--- config.mk ---
export PLATFORM = ihp-sg13g2
export DESIGN_NAME = fifo_rd_serializer_flat
export DESIGN_NICKNAME = d
export VERILOG_FILES = /design/src/rtl/fifo_rd_serializer_if.sv /design/src/rtl/fifo_rd_serializer.sv /design/src/flat_wrapper.sv
export SDC_FILE = /design/constraint.sdc
export NUM_CORES = 1
export LEC_CHECK = 0
export ABC_AREA = 1
export ABC_CLOCK_PERIOD_IN_PS = 1300
export BUFFER_PORTS_ARGS = -buffer_cell sg13g2_buf_4
export CORE_MARGIN = 30
export CORE_UTILIZATION = 57
export DETAILED_ROUTE_END_ITERATION = 10
export PLACE_DENSITY = 0.8
export SYNTH_ARGS = -nofsm -noshare
export SYNTH_HDL_FRONTEND = slang
export SYNTH_SLANG_ARGS = --single-unit
--- constraint.sdc ---
create_clock -name clk -period 1.3 [get_ports clk]
set_input_delay 0.325 -clock clk [delete_from_list [all_inputs] [get_ports clk]]
set_output_delay 0.325 -clock clk [all_outputs]
set_load 0.01 [all_outputs]
--- src/rtl/fifo_rd_serializer_if.sv ---
// fifo_rd_serializer_if: upstream FIFO read port and downstream byte stream of fifo_rd_serializer.
// The byte_par signal exists only when FIFO_RD_SER_PARITY_EN is defined.
interface fifo_rd_serializer_if;
    logic [15:0] fifo_dout;
    logic        fifo_emptyp;
    logic        fifo_readp;
    logic [7:0]  byte_out;
    logic        byte_valid;
    logic        byte_ready;
    logic        busy;
`ifdef FIFO_RD_SER_PARITY_EN
    logic        byte_par;
`endif
    modport master (
        input  fifo_dout, fifo_emptyp, byte_ready,
        output fifo_readp, byte_out, byte_valid, busy
`ifdef FIFO_RD_SER_PARITY_EN
        , output byte_par
`endif
    );
    modport slave (
        output fifo_dout, fifo_emptyp, byte_ready,
        input  fifo_readp, byte_out, byte_valid, busy
`ifdef FIFO_RD_SER_PARITY_EN
        , input byte_par
`endif
    );
endinterface

--- src/rtl/fifo_rd_serializer.sv ---
// fifo_rd_serializer: reads 16-bit words from a latency-1 sync FIFO and emits them as a byte stream.
// Defining FIFO_RD_SER_PARITY_EN adds an even-parity output byte_par alongside byte_out.
module fifo_rd_serializer #(
    parameter bit MSB_FIRST = 1'b1
) (
    input logic                  clk,
    input logic                  rstp,
    fifo_rd_serializer_if.master bus
);
    typedef enum logic [1:0] {IDLE, FETCH, FIRST, SECOND} state_t;
    state_t      state, state_d;
    logic [15:0] word, word_d, pend, pend_d;
    logic        pend_v, pend_v_d, pf, pf_d, rd;
    logic [7:0]  first_b, second_b;
    assign first_b        = MSB_FIRST ? word[15:8] : word[7:0];
    assign second_b       = MSB_FIRST ? word[7:0] : word[15:8];
    assign bus.byte_valid = (state == FIRST) || (state == SECOND);
    assign bus.byte_out   = state == FIRST ? first_b : state == SECOND ? second_b : 8'h00;
    assign bus.busy       = (state != IDLE) || pend_v;
    assign bus.fifo_readp = rstp && rd;
`ifdef FIFO_RD_SER_PARITY_EN
    assign bus.byte_par   = ^bus.byte_out;
`endif
    // next state, word/pending loads and FIFO read strobe; pf marks a prefetch whose data lands next cycle
    always_comb begin
        state_d  = state;
        word_d   = word;
        pend_d   = pend;
        pend_v_d = pend_v;
        pf_d     = 1'b0;
        rd       = 1'b0;
        case (state)
            IDLE: begin
                rd      = !bus.fifo_emptyp;
                state_d = bus.fifo_emptyp ? IDLE : FETCH;
            end
            FETCH: begin
                word_d  = bus.fifo_dout;
                state_d = FIRST;
            end
            FIRST: begin
                if (bus.byte_ready) begin
                    state_d = SECOND;
                    rd      = !bus.fifo_emptyp && !pend_v;
                    pf_d    = !bus.fifo_emptyp && !pend_v;
                end
            end
            SECOND: begin
                if (bus.byte_ready) begin
                    if (pend_v) begin
                        word_d   = pend;
                        pend_v_d = 1'b0;
                        state_d  = FIRST;
                    end else if (pf) begin
                        word_d  = bus.fifo_dout;
                        state_d = FIRST;
                    end else begin
                        rd      = !bus.fifo_emptyp;
                        state_d = bus.fifo_emptyp ? IDLE : FETCH;
                    end
                end else if (pf) begin
                    pend_d   = bus.fifo_dout;
                    pend_v_d = 1'b1;
                end
            end
            default: state_d = IDLE;
        endcase
    end
    // state and data registers; reset discards any partial or prefetched word
    always_ff @(posedge clk or negedge rstp) begin
        if (!rstp) begin
            state  <= IDLE;
            word   <= '0;
            pend   <= '0;
            pend_v <= 1'b0;
            pf     <= 1'b0;
        end else begin
            state  <= state_d;
            word   <= word_d;
            pend   <= pend_d;
            pend_v <= pend_v_d;
            pf     <= pf_d;
        end
    end
endmodule
--- src/flat_wrapper.sv ---
// flat-port wrapper written by rule: the top's interface ports become plain ports
module fifo_rd_serializer_flat 
#(
    parameter bit MSB_FIRST = 1'b1
)
  (clk, rstp, bus_fifo_dout, bus_fifo_emptyp, bus_byte_ready, bus_fifo_readp, bus_byte_out, bus_byte_valid, bus_busy);
  fifo_rd_serializer_if bus_i ();
  input logic clk;
  input logic rstp;
  input wire logic [$bits(bus_i.fifo_dout)-1:0] bus_fifo_dout;
  input wire logic [$bits(bus_i.fifo_emptyp)-1:0] bus_fifo_emptyp;
  input wire logic [$bits(bus_i.byte_ready)-1:0] bus_byte_ready;
  output wire logic [$bits(bus_i.fifo_readp)-1:0] bus_fifo_readp;
  output wire logic [$bits(bus_i.byte_out)-1:0] bus_byte_out;
  output wire logic [$bits(bus_i.byte_valid)-1:0] bus_byte_valid;
  output wire logic [$bits(bus_i.busy)-1:0] bus_busy;
  assign bus_i.fifo_dout = bus_fifo_dout;
  assign bus_i.fifo_emptyp = bus_fifo_emptyp;
  assign bus_i.byte_ready = bus_byte_ready;
  assign bus_fifo_readp = bus_i.fifo_readp;
  assign bus_byte_out = bus_i.byte_out;
  assign bus_byte_valid = bus_i.byte_valid;
  assign bus_busy = bus_i.busy;
  fifo_rd_serializer #(.MSB_FIRST(MSB_FIRST)) u_core (.clk(clk), .rstp(rstp), .bus(bus_i));
endmodule
; Yosys cells after proc, flatten, opt, wreduce, memory -nomap -nowiden
; Cells that the tools add are included.
[word_totals]
out_inout_bits = 11
elab_cells = 46
reg_bits = 36
inputBits = 20
[op_classes]
n_reduce_logical = 14
mux = 20
n_eq_ne = 6
bitwise_logic = 1
[op_table]
columns = op, count
row1 = $mux W16, 3
row2 = $pmux W16 S2, 1
row3 = $mux W8, 2
row4 = $mux W1, 8
row5 = $mux W2, 4
row6 = $pmux W2 S4, 1
row7 = $reduce_and A3 Y1, 2
row8 = $reduce_bool A2 Y1, 3
row9 = $eq A2 B2 Y1 const B, 2
row10 = $ne A2 B2 Y1 const B, 2
row11 = $reduce_and A2 Y1, 2
row12 = $ne A3 B1 Y1 const B, 1
row13 = $pmux W1 S3, 1
row14 = $eq A2 B1 Y1 const B, 1
row15 = $logic_and A1 B1 Y1, 2
row16 = $logic_not A1 Y1, 2
row17 = $logic_not A2 Y1, 1
row18 = $logic_or A1 B1 Y1, 2
row19 = $not A1 Y1, 1

; Longest topological paths before layout
; Gate-level depths: netlist of run 1.
[logic_depth]
ltp_word = 6
mapped_depth = 9
depth_no_buf = 6

; Worst setup path after synthesis of run 1
; No wires, ideal clock.
[synth_path]
kind = register to output
startpoint = register u_core.state[1]
endpoint = output bus_fifo_readp
path_slack_ps = 281
path_buffers = 0
path_stages_with_launch = 7
arrival_ps = 694
t_required_ps = 975
cell_sequence = dfrbpq_1 inv_1 nor2_2 nand3_1 nand2_1 nor2b_1 nor2b_1
[synth_between]
elab_chain_len = 3
word_cells_on_any_way = 5
cone_classes = 2 x eq/ne / 1 x mux / 2 x reduce/logical
[synth_rtl]
columns = item, line_no
row1 = start: declaration, fifo_rd_serializer.sv:11  ; state_t state, state_d;
row2 = start signal: assignment, fifo_rd_serializer.sv:78  ; state <= state_d;
row3 = $eq A2 B2 Y1 / $logic_not A2 Y1 (equally long branches), fifo_rd_serializer.sv:32  ; case (state)
row4 = $pmux W1 S3 *, fifo_rd_serializer.sv:32
row5 = $logic_and A1 B1 Y1 *, fifo_rd_serializer.sv:20  ; assign bus.fifo_readp = rstp && rd;
row6 = end: declaration, flat_wrapper.sv:13  ; output wire logic [$bits(bus_i.fifo_readp)-1:0] bus_fifo_readp;
; Mark *: on every way between the ends. The rest lies on a longest branch, timed or not.

; Worst setup path after layout of run 1
[layout_path]
startpoint = register u_core.state[1]
endpoint = output bus_byte_out[1]
[layout_between]
elab_chain_len = 3
word_cells_on_any_way = 4
cone_classes = 2 x eq/ne / 2 x mux
[layout_rtl]
columns = item, line_no
row1 = $eq A2 B2 Y1, fifo_rd_serializer.sv:18  ; assign bus.byte_out = state == FIRST ? first_b : state == SECOND ? second_b : 8'h00;
row2 = $mux W8, fifo_rd_serializer.sv:18
row3 = $mux W8 *, fifo_rd_serializer.sv:18
row4 = end: declaration, flat_wrapper.sv:14  ; output wire logic [$bits(bus_i.byte_out)-1:0] bus_byte_out;
; Marks and branches as above.

==> metrics.txt, run 1 <==
syn nets=271; count of final hold-check violations=0; Routed WL=between 6000 and 7000 um; Layout Nets=around 340; Critical Path Fanout Max=6; most common cell after layout, fill and taps aside=nand2_1; Final Setup Violations=0; # hold bufs at CTS=0; Max H-tree Level=3; die area=between 15,000 and 20,000 um^2; post-synthesis cell count=roughly 250; CTS tree=done; critical path capture point type=output pin; placed insts=292; non-filler cells, final=326; die height=~140 um; drt first pass iters=4; TritonCTS Sinks=36; ANT cells=0; Worst slew margin=between 80% and 90%; TritonCTS Buffers=9; Max VDD drop=approximately 7.4 mV; Leakage=roughly 130 nW; Worst EP required=980 ps; share of post-route cells with drive strength above 1=30.7%; Port Buffers=30; clock latency on the worst-skew pair=~220 ps; Least-Margin Pin Slew=about 320 ps; Design Area, Final=~4400 um^2; row cnt=20; Reg-to-Reg End=u_core.pf; Fmax=roughly 800 MHz; Mapped Area=about 3600 um^2; GPL Wtd Cong=~0.5; Cell Area, Placed=around 4000 um^2; root buf cell=buf_4; pwr/cell area=around 1000 nW/um^2; FF-to-FF setup slack=approximately 100 ps; Yosys cell types=17; sequential area share after synthesis=between 40% and 50%; critical path type=flop to output pin; number of top-level pins=31; Worst Hold Launch=bus_fifo_dout[14]; FF-to-FF Start=u_core.state[1]; Endpoint, Worst Hold=u_core.pend[14]; register bit count reported by yosys=36; GRT Util Overall=~5%; drt drc=0; minimum clock period=around 1200 ps; status=finished clean; hpwl dp=just under 5000 um; routed vias=around 1,700; Setup crit start kind=flop; Clock Path Buffers=2; Min Hold Slack=approximately 280 ps; First DRT Iteration DRCs=around 100; grt ovf=0; Final period util=between 90% and 100%; pin count of the biggest net entering global routing=9; Setup Skew=4.98 ps; Mean Syn Cell Area=roughly 14 um^2; number of nets with antenna violations after routing=0; Die X=approximately 140 um; Initial Util=around three fifths; Slew Limit Fails=0; max-fanout violation count=0; RSZ-0062 raised after global routing=yes; # Taps=0; most frequent cells in the layout=nand2_1, nand2_2, buf_4, dfrbpq_1, inv_1; WL per Instance=roughly 20 um; antenna violations before repair=0; Max Cap Viol=0; core area=5950 um^2; setup TNS=0 ps; WHS Path Cells=3; fin util=73.6%; P&R area growth vs syn=22.1%; Clock transition at path regs=roughly 40 ps; YS warnings=1; first-pass GRT wire length=10,800 um; Hold Path Class=input pin to flop; Critical Path AT=just over 900 ps; DR vias/cell=approximately 5.2; R2R depth=14; vias in the first global route=between 1,500 and 2,000
==> where the power goes <==
group	total, mW	switching (mW)	internal, mW
Sequential	2.38	0.191	2.19
Clock	0.514	0.252	0.262
Combinational	1.40	0.749	0.646
Total	4.29	1.19	3.10
==> registers in the layout, indices dropped and copies added (netlist names) <==
register and cells:
u_core.pf 1, u_core.word 16, u_core.pend_v 1, u_core.state 2
u_core.pend 16
==> cells by family (layout without fill, tap and decap cells) <==
family	after synthesis	after routing	share of synthesized area, %
and+or+nand+nor	147	147	34.8
buffers and inverters	41	116	9.21
DFF	36	36	49.2
AOI/OAI and AO/OA	27	27	6.83
==> area by class of cell <==
class	count	area (um^2)
sequential	36	1770
fill	286	1570
multi-input combinational	174	1500
timing repair buffer	73	793
inverter	30	165
clock buffer	9	131
clock inverter	4	21.8
==> synthesized netlist by cell type <==
cell type / count / share of area [%]
nand2_1: 91 / 18
nor2_2: 3 / 0.91
dfrbpq_1: 36 / 49
nand3_1: 3 / 0.76
buf_8: 4 / 2.6
o21ai_1: 26 / 6.6
inv_1: 30 / 4.6
nor3_1: 2 / 0.51
buf_1: 1 / 0.20
nor2b_1: 2 / 0.51
buf_4: 2 / 0.81
nor2_1: 3 / 0.61
nand2_2: 41 / 12
nand2b_1: 1 / 0.25
nand2b_2: 1 / 0.40
a21oi_1: 1 / 0.25
buf_2: 4 / 1.0
==> stage by stage <==
| stage | setup WS [ps] | power (mW) |
|---|---|---|
| 6_report | 50.9 | 4.29 |
| 5_1_grt | -37.1 | 4.55 |
| 4_1_cts | 11.5 | 4.30 |
| 3_5_place_dp | 122 | 3.70 |
| 3_3_place_gp | 161 | 3.66 |
| 2_1_floorplan | 281 | 3.24 |
==> what timing repair did <==
item / in CTS / in global routing
pin swaps: 2 / 4
resized for setup: 3 / 4
setup buffers: 17 / 6
endpoints found under the setup margin: 6 / 10
==> worst max-delay path: stages (launching register included) <==
cell	delay [ps]
dfrbpq_2	210
inv_2	30
nor2_2	80
buf_2	130
nand2_1	70
o21ai_1	60
buf_4	130
==> worst max-delay path by stage <==
stage / startpoint / to / cells past startpoint
final: u_core.state[1] / bus_byte_out[1] / 6
after global routing: u_core.state[1] / bus_byte_out[5] / 6
after CTS: u_core.state[1] / bus_fifo_readp / 7
after detailed placement: bus_byte_ready / u_core.pend[8] / 8
after global placement: u_core.state[0] / u_core.word[0] / 7
after floorplan: u_core.state[1] / bus_fifo_readp / 6
==> layer usage <==
layer / wire [um] / GRT usage (%)
Metal2: 3730 / 13.3
Metal3: 2720 / 7.41
Metal5: 0 / 0
Metal4: 168 / 0.0465
(Power assumes the default switching activity.)
==> inputs of run 2 (changes only) <==
Settings changed: MAX_ROUTING_LAYER set to Metal4.
==> metrics.txt, run 2 (synthesis results as in run 1) <==
# hold bufs at CTS=0 (unchanged); Reg-to-Reg End=u_core.pf; Critical Path AT=910 ps (about the same); R2R depth=14 (unchanged); critical path type=flop to output pin; RSZ-0062 raised after global routing=yes; number of top-level pins=31 (unchanged); ANT cells=0 (unchanged); count of final hold-check violations=0 (unchanged); status=finished clean; die height=139 um (unchanged); vias in the first global route=1,790 (+0.39%); die area=19,400 um^2 (unchanged); Setup crit end=bus_byte_out[1]; Metal4 wire length=196 um (+17%); DR vias/cell=5.27 (+1.5%); most common cell after layout, fill and taps aside=nand2_1; Setup crit start=u_core.state[1]; Final Setup Violations=0 (unchanged); share of post-route cells with drive strength above 1=30.7% (unchanged); clock latency on the worst-skew pair=220 ps (about the same); pwr/cell area=981 nW/um^2 (about the same); most frequent cells in the layout=nand2_1, nand2_2, buf_4, dfrbpq_1, inv_1; Worst EP required=980 ps (about the same); Hold Path Class=input pin to flop; Slew Limit Fails=0 (unchanged); share of power burned in registers=55.5% (about the same); critical path capture point type=output pin; GRT Util Overall=6.96% (+1.9 points); hpwl dp=4970 um (unchanged); Setup Skew=5.18 ps (+0.199 ps); setup TNS=0 ps (unchanged); minimum clock period=1240 ps (-9.34 ps); routed vias=1,717 (+1.5%); Clock power frac=11.9% (about the same); Design Area, Final=4380 um^2 (unchanged); Initial Util=60.3% (unchanged); WL per Instance=20.3 um (about the same); core area=5950 um^2 (unchanged); Final period util=95.4% (-0.72 points); Max VDD drop=7.40 mV (-0.41%); TritonCTS Sinks=36 (unchanged); P_sw=1.19 mW (+0.13%); drt drc=0 (unchanged); GPL Wtd Cong=0.607 (+23%); Max Cap Viol=0 (unchanged); grt ovf=0 (unchanged); row cnt=20 (unchanged); Least-Margin Pin Slew=322 ps (+1.40 ps); pin count of the biggest net entering global routing=9 (unchanged); first-pass GRT wire length=10,800 um (+0.40%); Sw Share=27.8% (about the same); Leakage=126 nW (unchanged); DR WL Metal3=2740 um (+0.55%); Metal2 WL=3690 um (-1.2%); Largest regs=u_core.pend x16, u_core.word x16, u_core.state x2; Max H-tree Level=3 (unchanged); FF-to-FF Start=u_core.state[1]; Die X=139 um (unchanged); Internal=3.10 mW (about the same); Clock Path Buffers=2 (unchanged); # Taps=0 (unchanged); max-fanout violation count=0 (unchanged); combinational share of power=32.6% (about the same); TritonCTS Buffers=9 (unchanged); Routed WL=6620 um (about the same); Layout Nets=344 (unchanged); Critical Path Fanout Max=6 (unchanged); root buf cell=buf_4; Worst slew margin=87.2% (about the same); number of nets with antenna violations after routing=0 (unchanged); Port Buffers=30 (unchanged); Setup crit start kind=flop; Clock transition at path regs=40 ps (about the same); drt first pass iters=4 (unchanged); FF-to-FF setup slack=100 ps (about the same); WHS Path Cells=3 (unchanged); antenna violations before repair=0 (unchanged); Cell Area, Placed=4060 um^2 (unchanged); P&R area growth vs syn=22.1% (unchanged); CTS tree=done; Fmax=807 MHz (+0.75%); First DRT Iteration DRCs=125 (+20%)
## run 2: cell counts in the layout (fill, tap and decap cells not counted)
Identical to the previous run, type by type.
## run 2: critical path, stage by stage (launching register included)
cell and delay (ps):
dfrbpq_2 210, inv_2 30, nor2_2 80, buf_2 140
nand2_1 70, o21ai_1 60, buf_4 120
## run 2: what timing repair did
| item | CTS | global route |
|---|---|---|
| setup endpoints to repair | 6 | 10 |
| gates resized for setup | 3 | 4 |
| setup buffers | 17 | 6 |
| pin swaps | 2 | 4 |
## run 2: stage by stage
| step | utilization (%) | power [mW] | hold WS [ps] | setup WS [ps] | std cells |
|---|---|---|---|---|---|
| after floorplan | - | 3.24 | 268 | 281 | 251 |
| after global placement | 68.2 | 3.66 | 278 | 161 | 292 |
| after detailed placement | 68.2 | 3.70 | 285 | 122 | 292 |
| after CTS | 73.1 | 4.30 | 269 | 11.5 | 322 |
| after global routing | 73.6 | 4.55 | 256 | -36.9 | 326 |
| final | 73.6 | 4.30 | 279 | 60.3 | 326 |
## run 2: area by class of cell
cell class	instances	area, um^2
sequential	36	1770
clock inverter	4	21.8
inverter	30	165
clock buffer	9	131
multi-input combinational	174	1500
fill	286	1570
timing repair buffer	73	793
## run 2: routing by layer
metal	global-route usage, %	vias up	share of wire [%]
Metal1	-	937	-
Metal3	7.39	32	41
Metal2	13.4	748	56
Metal4	0	0	3.0
Metal5	-	-	0
## run 2: power groups by stage
stage / Combinational (mW) / Sequential, mW / Clock [mW]
final: 1.40 / 2.38 / 0.512
after global routing: 1.57 / 2.42 / 0.563
after CTS: 1.40 / 2.38 / 0.523
after detailed placement: 1.29 / 2.41 / 0
after global placement: 1.26 / 2.39 / 0
after floorplan: 0.892 / 2.34 / 0
## run 2: worst min path at each step
stage / endpoint / startpoint / slack [ps]
floorplan: u_core.pend[1] / u_core.pend[1] / 270
global placement: u_core.pend[2] / u_core.pend[2] / 280
detailed placement: u_core.pend[0] / u_core.pend[0] / 280
CTS: u_core.pend[14] / bus_fifo_dout[14] / 270
global route: u_core.pend[7] / bus_fifo_dout[7] / 260
finish: u_core.pend[14] / bus_fifo_dout[14] / 280
==> inputs of run 3 (changes only) <==
Settings changed: ABC_CLOCK_PERIOD_IN_PS 1300 to 1500, CORE_UTILIZATION 57 to 60, PLACE_DENSITY 0.8 to 0.84.
Clock period 1.3 ns to 1.5 ns, I/O delays scaled along.
==> metrics.txt, run 3 (synthesis results as in run 1) <==
number of buffers added for setup after CTS=0 (-17); GRT Util Overall=6.75% (-0.21 points); Final period util=94.0%; Design Area, Final=4170 um^2 (-4.8%); Critical Path AT=1030 ps (+120 ps); minimum clock period=1410 ps; Max VDD drop=8.24 mV (+11%); Max H-tree Level=3 (unchanged); count of final hold-check violations=0 (unchanged); most frequent cells in the layout=nand2_1, nand2_2, buf_4, inv_1, dfrbpq_1; FF-to-FF Start=u_core.state[0]; Worst EP required=1120 ps (+140 ps); critical path type=flop to output pin; antenna violations before repair=0 (unchanged); die height=137 um (-1.4%); Clock transition at path regs=40 ps (about the same); Cell Area, Placed=4010 um^2 (-1.2%); GPL Wtd Cong=0.603 (-0.68%); share of post-route cells with drive strength above 1=29.3% (-1.4 points); Max Cap Viol=0 (unchanged); Clock Path Buffers=2 (unchanged); R2R depth=7 (-7); setup TNS=0 ps (unchanged); die area=18,900 um^2 (-2.9%); Reg-to-Reg End=u_core.word[5]; DR WL Metal3=2750 um (+0.44%); Hold Path Class=flop to flop; grt ovf=0 (unchanged); core area=5810 um^2 (-2.4%); DR vias/cell=5.43 (+3.2%); drt first pass iters=4 (unchanged); Fmax=around 710 MHz; number of nets with antenna violations after routing=0 (unchanged); ANT cells=0 (unchanged); Die X=137 um (-1.4%); Metal2 WL=3520 um (-4.6%); row cnt=20 (unchanged); Least-Margin Pin Slew=254 ps (-67.5 ps); number of top-level pins=31 (unchanged); RSZ-0062 raised after global routing=no; pin count of the biggest net entering global routing=9 (unchanged); first-pass GRT wire length=10,300 um (-4.5%); WL per Instance=21.0 um (+3.6%); routed vias=1,652 (-3.8%); most common cell after layout, fill and taps aside=nand2_1; Final Setup Violations=0 (unchanged); TritonCTS Sinks=36 (unchanged); Initial Util=61.8% (+1.5 points); total power=3.61 mW (-16%); FF-to-FF setup slack=420 ps (+320 ps); pwr/cell area=865 nW/um^2 (-12%); # Taps=0 (unchanged); WHS Path Cells=2 (-1); Setup crit start kind=flop; Metal4 wire length=125 um (-36%); top sig layer=Metal4; vias in the first global route=1,738 (-2.9%); max-fanout violation count=0 (unchanged); Worst slew margin=89.9% (+2.7 points); CTS tree=done; status=finished clean; Setup Skew=5.87 ps (+0.683 ps); Slew Limit Fails=0 (unchanged); Worst Hold Launch=u_core.pend[3]; Critical Path Fanout Max=8 (+2); Routed WL=6400 um (-3.4%); First DRT Iteration DRCs=80 (-36%); drt drc=0 (unchanged); TritonCTS Buffers=9 (unchanged); critical path capture point type=output pin; clock latency on the worst-skew pair=230 ps (about the same); Layout Nets=322 (-6.4%); Port Buffers=30 (unchanged); Endpoint, Worst Hold=u_core.pend[3]; Min Hold Slack=295 ps (+16.5 ps); Largest regs=u_core.pend x16, u_core.word x16, u_core.state x2; hpwl dp=5060 um (+1.9%); # hold bufs at CTS=0 (unchanged); P&R area growth vs syn=16.2%; fin util=71.8% (-1.8 points); root buf cell=buf_4; Leakage=126 nW (+0.50%)
## run 3: cell types whose count changed in the layout (fill, tap and decap cells not counted)
cell,before,now
inv_1,33,34
nor2_2,5,3
nor2_1,1,3
buf_1,32,18
buf_8,1,0
buf_4,41,39
inv_2,1,0
buf_2,8,3
## run 3: timing repair
item                       4_1_cts  5_1_grt
hold endpoints to repair         0        0
setup endpoints to repair        0        8
gates resized for setup          0        3
## run 3: final cells by class
cell class	count	area (um^2)
clock buffers	9	131
clock inverters	4	21.8
fillers	289	1640
inverters	30	163
multi-input cells	174	1490
flip-flops and latches	36	1770
repair buffers	51	593
## run 3: critical path, cell delays in order (launching register included)
cell      delay (ps)
dfrbpq_2         240
nand2_2          130
nor2_1           130
nand2_1           70
nor2b_1           70
nor2b_1           60
buf_4            100
## run 3: report_power, final
group / internal [mW] / total, mW / switching [mW]
clock: 0.227 / 0.455 / 0.227
sequential: 1.90 / 2.07 / 0.174
combinational: 0.478 / 1.08 / 0.600
total: 2.61 / 3.61 / 1.00
## run 3: routing by layer
metal | global-route usage [%] | up-vias
Metal5 | - | -
Metal4 | 0 | 0
Metal3 | 7.72 | 33
Metal2 | 12.2 | 730
Metal1 | - | 889
## run 3: how the worst max path moves through the flow
stage / from / endpoint / slack [ps] / cells past startpoint
6_report: u_core.state[0] / bus_fifo_readp / 90 / 6
4_1_cts: u_core.state[1] / bus_byte_out[5] / 10 / 6
3_5_place_dp: bus_byte_ready / u_core.pend[12] / 200 / 8
5_1_grt: u_core.state[0] / bus_fifo_readp / 10 / 6
3_3_place_gp: bus_byte_ready / u_core.pend[11] / 250 / 8
2_1_floorplan: bus_byte_ready / bus_fifo_readp / 430 / 5
## run 3: metrics by stage
stage / setup WS (ps) / cells
finish: 90.2 / 304
global route: 14.4 / 304
CTS: 13.4 / 304
detailed placement: 198 / 291
global placement: 247 / 291
floorplan: 427 / 251
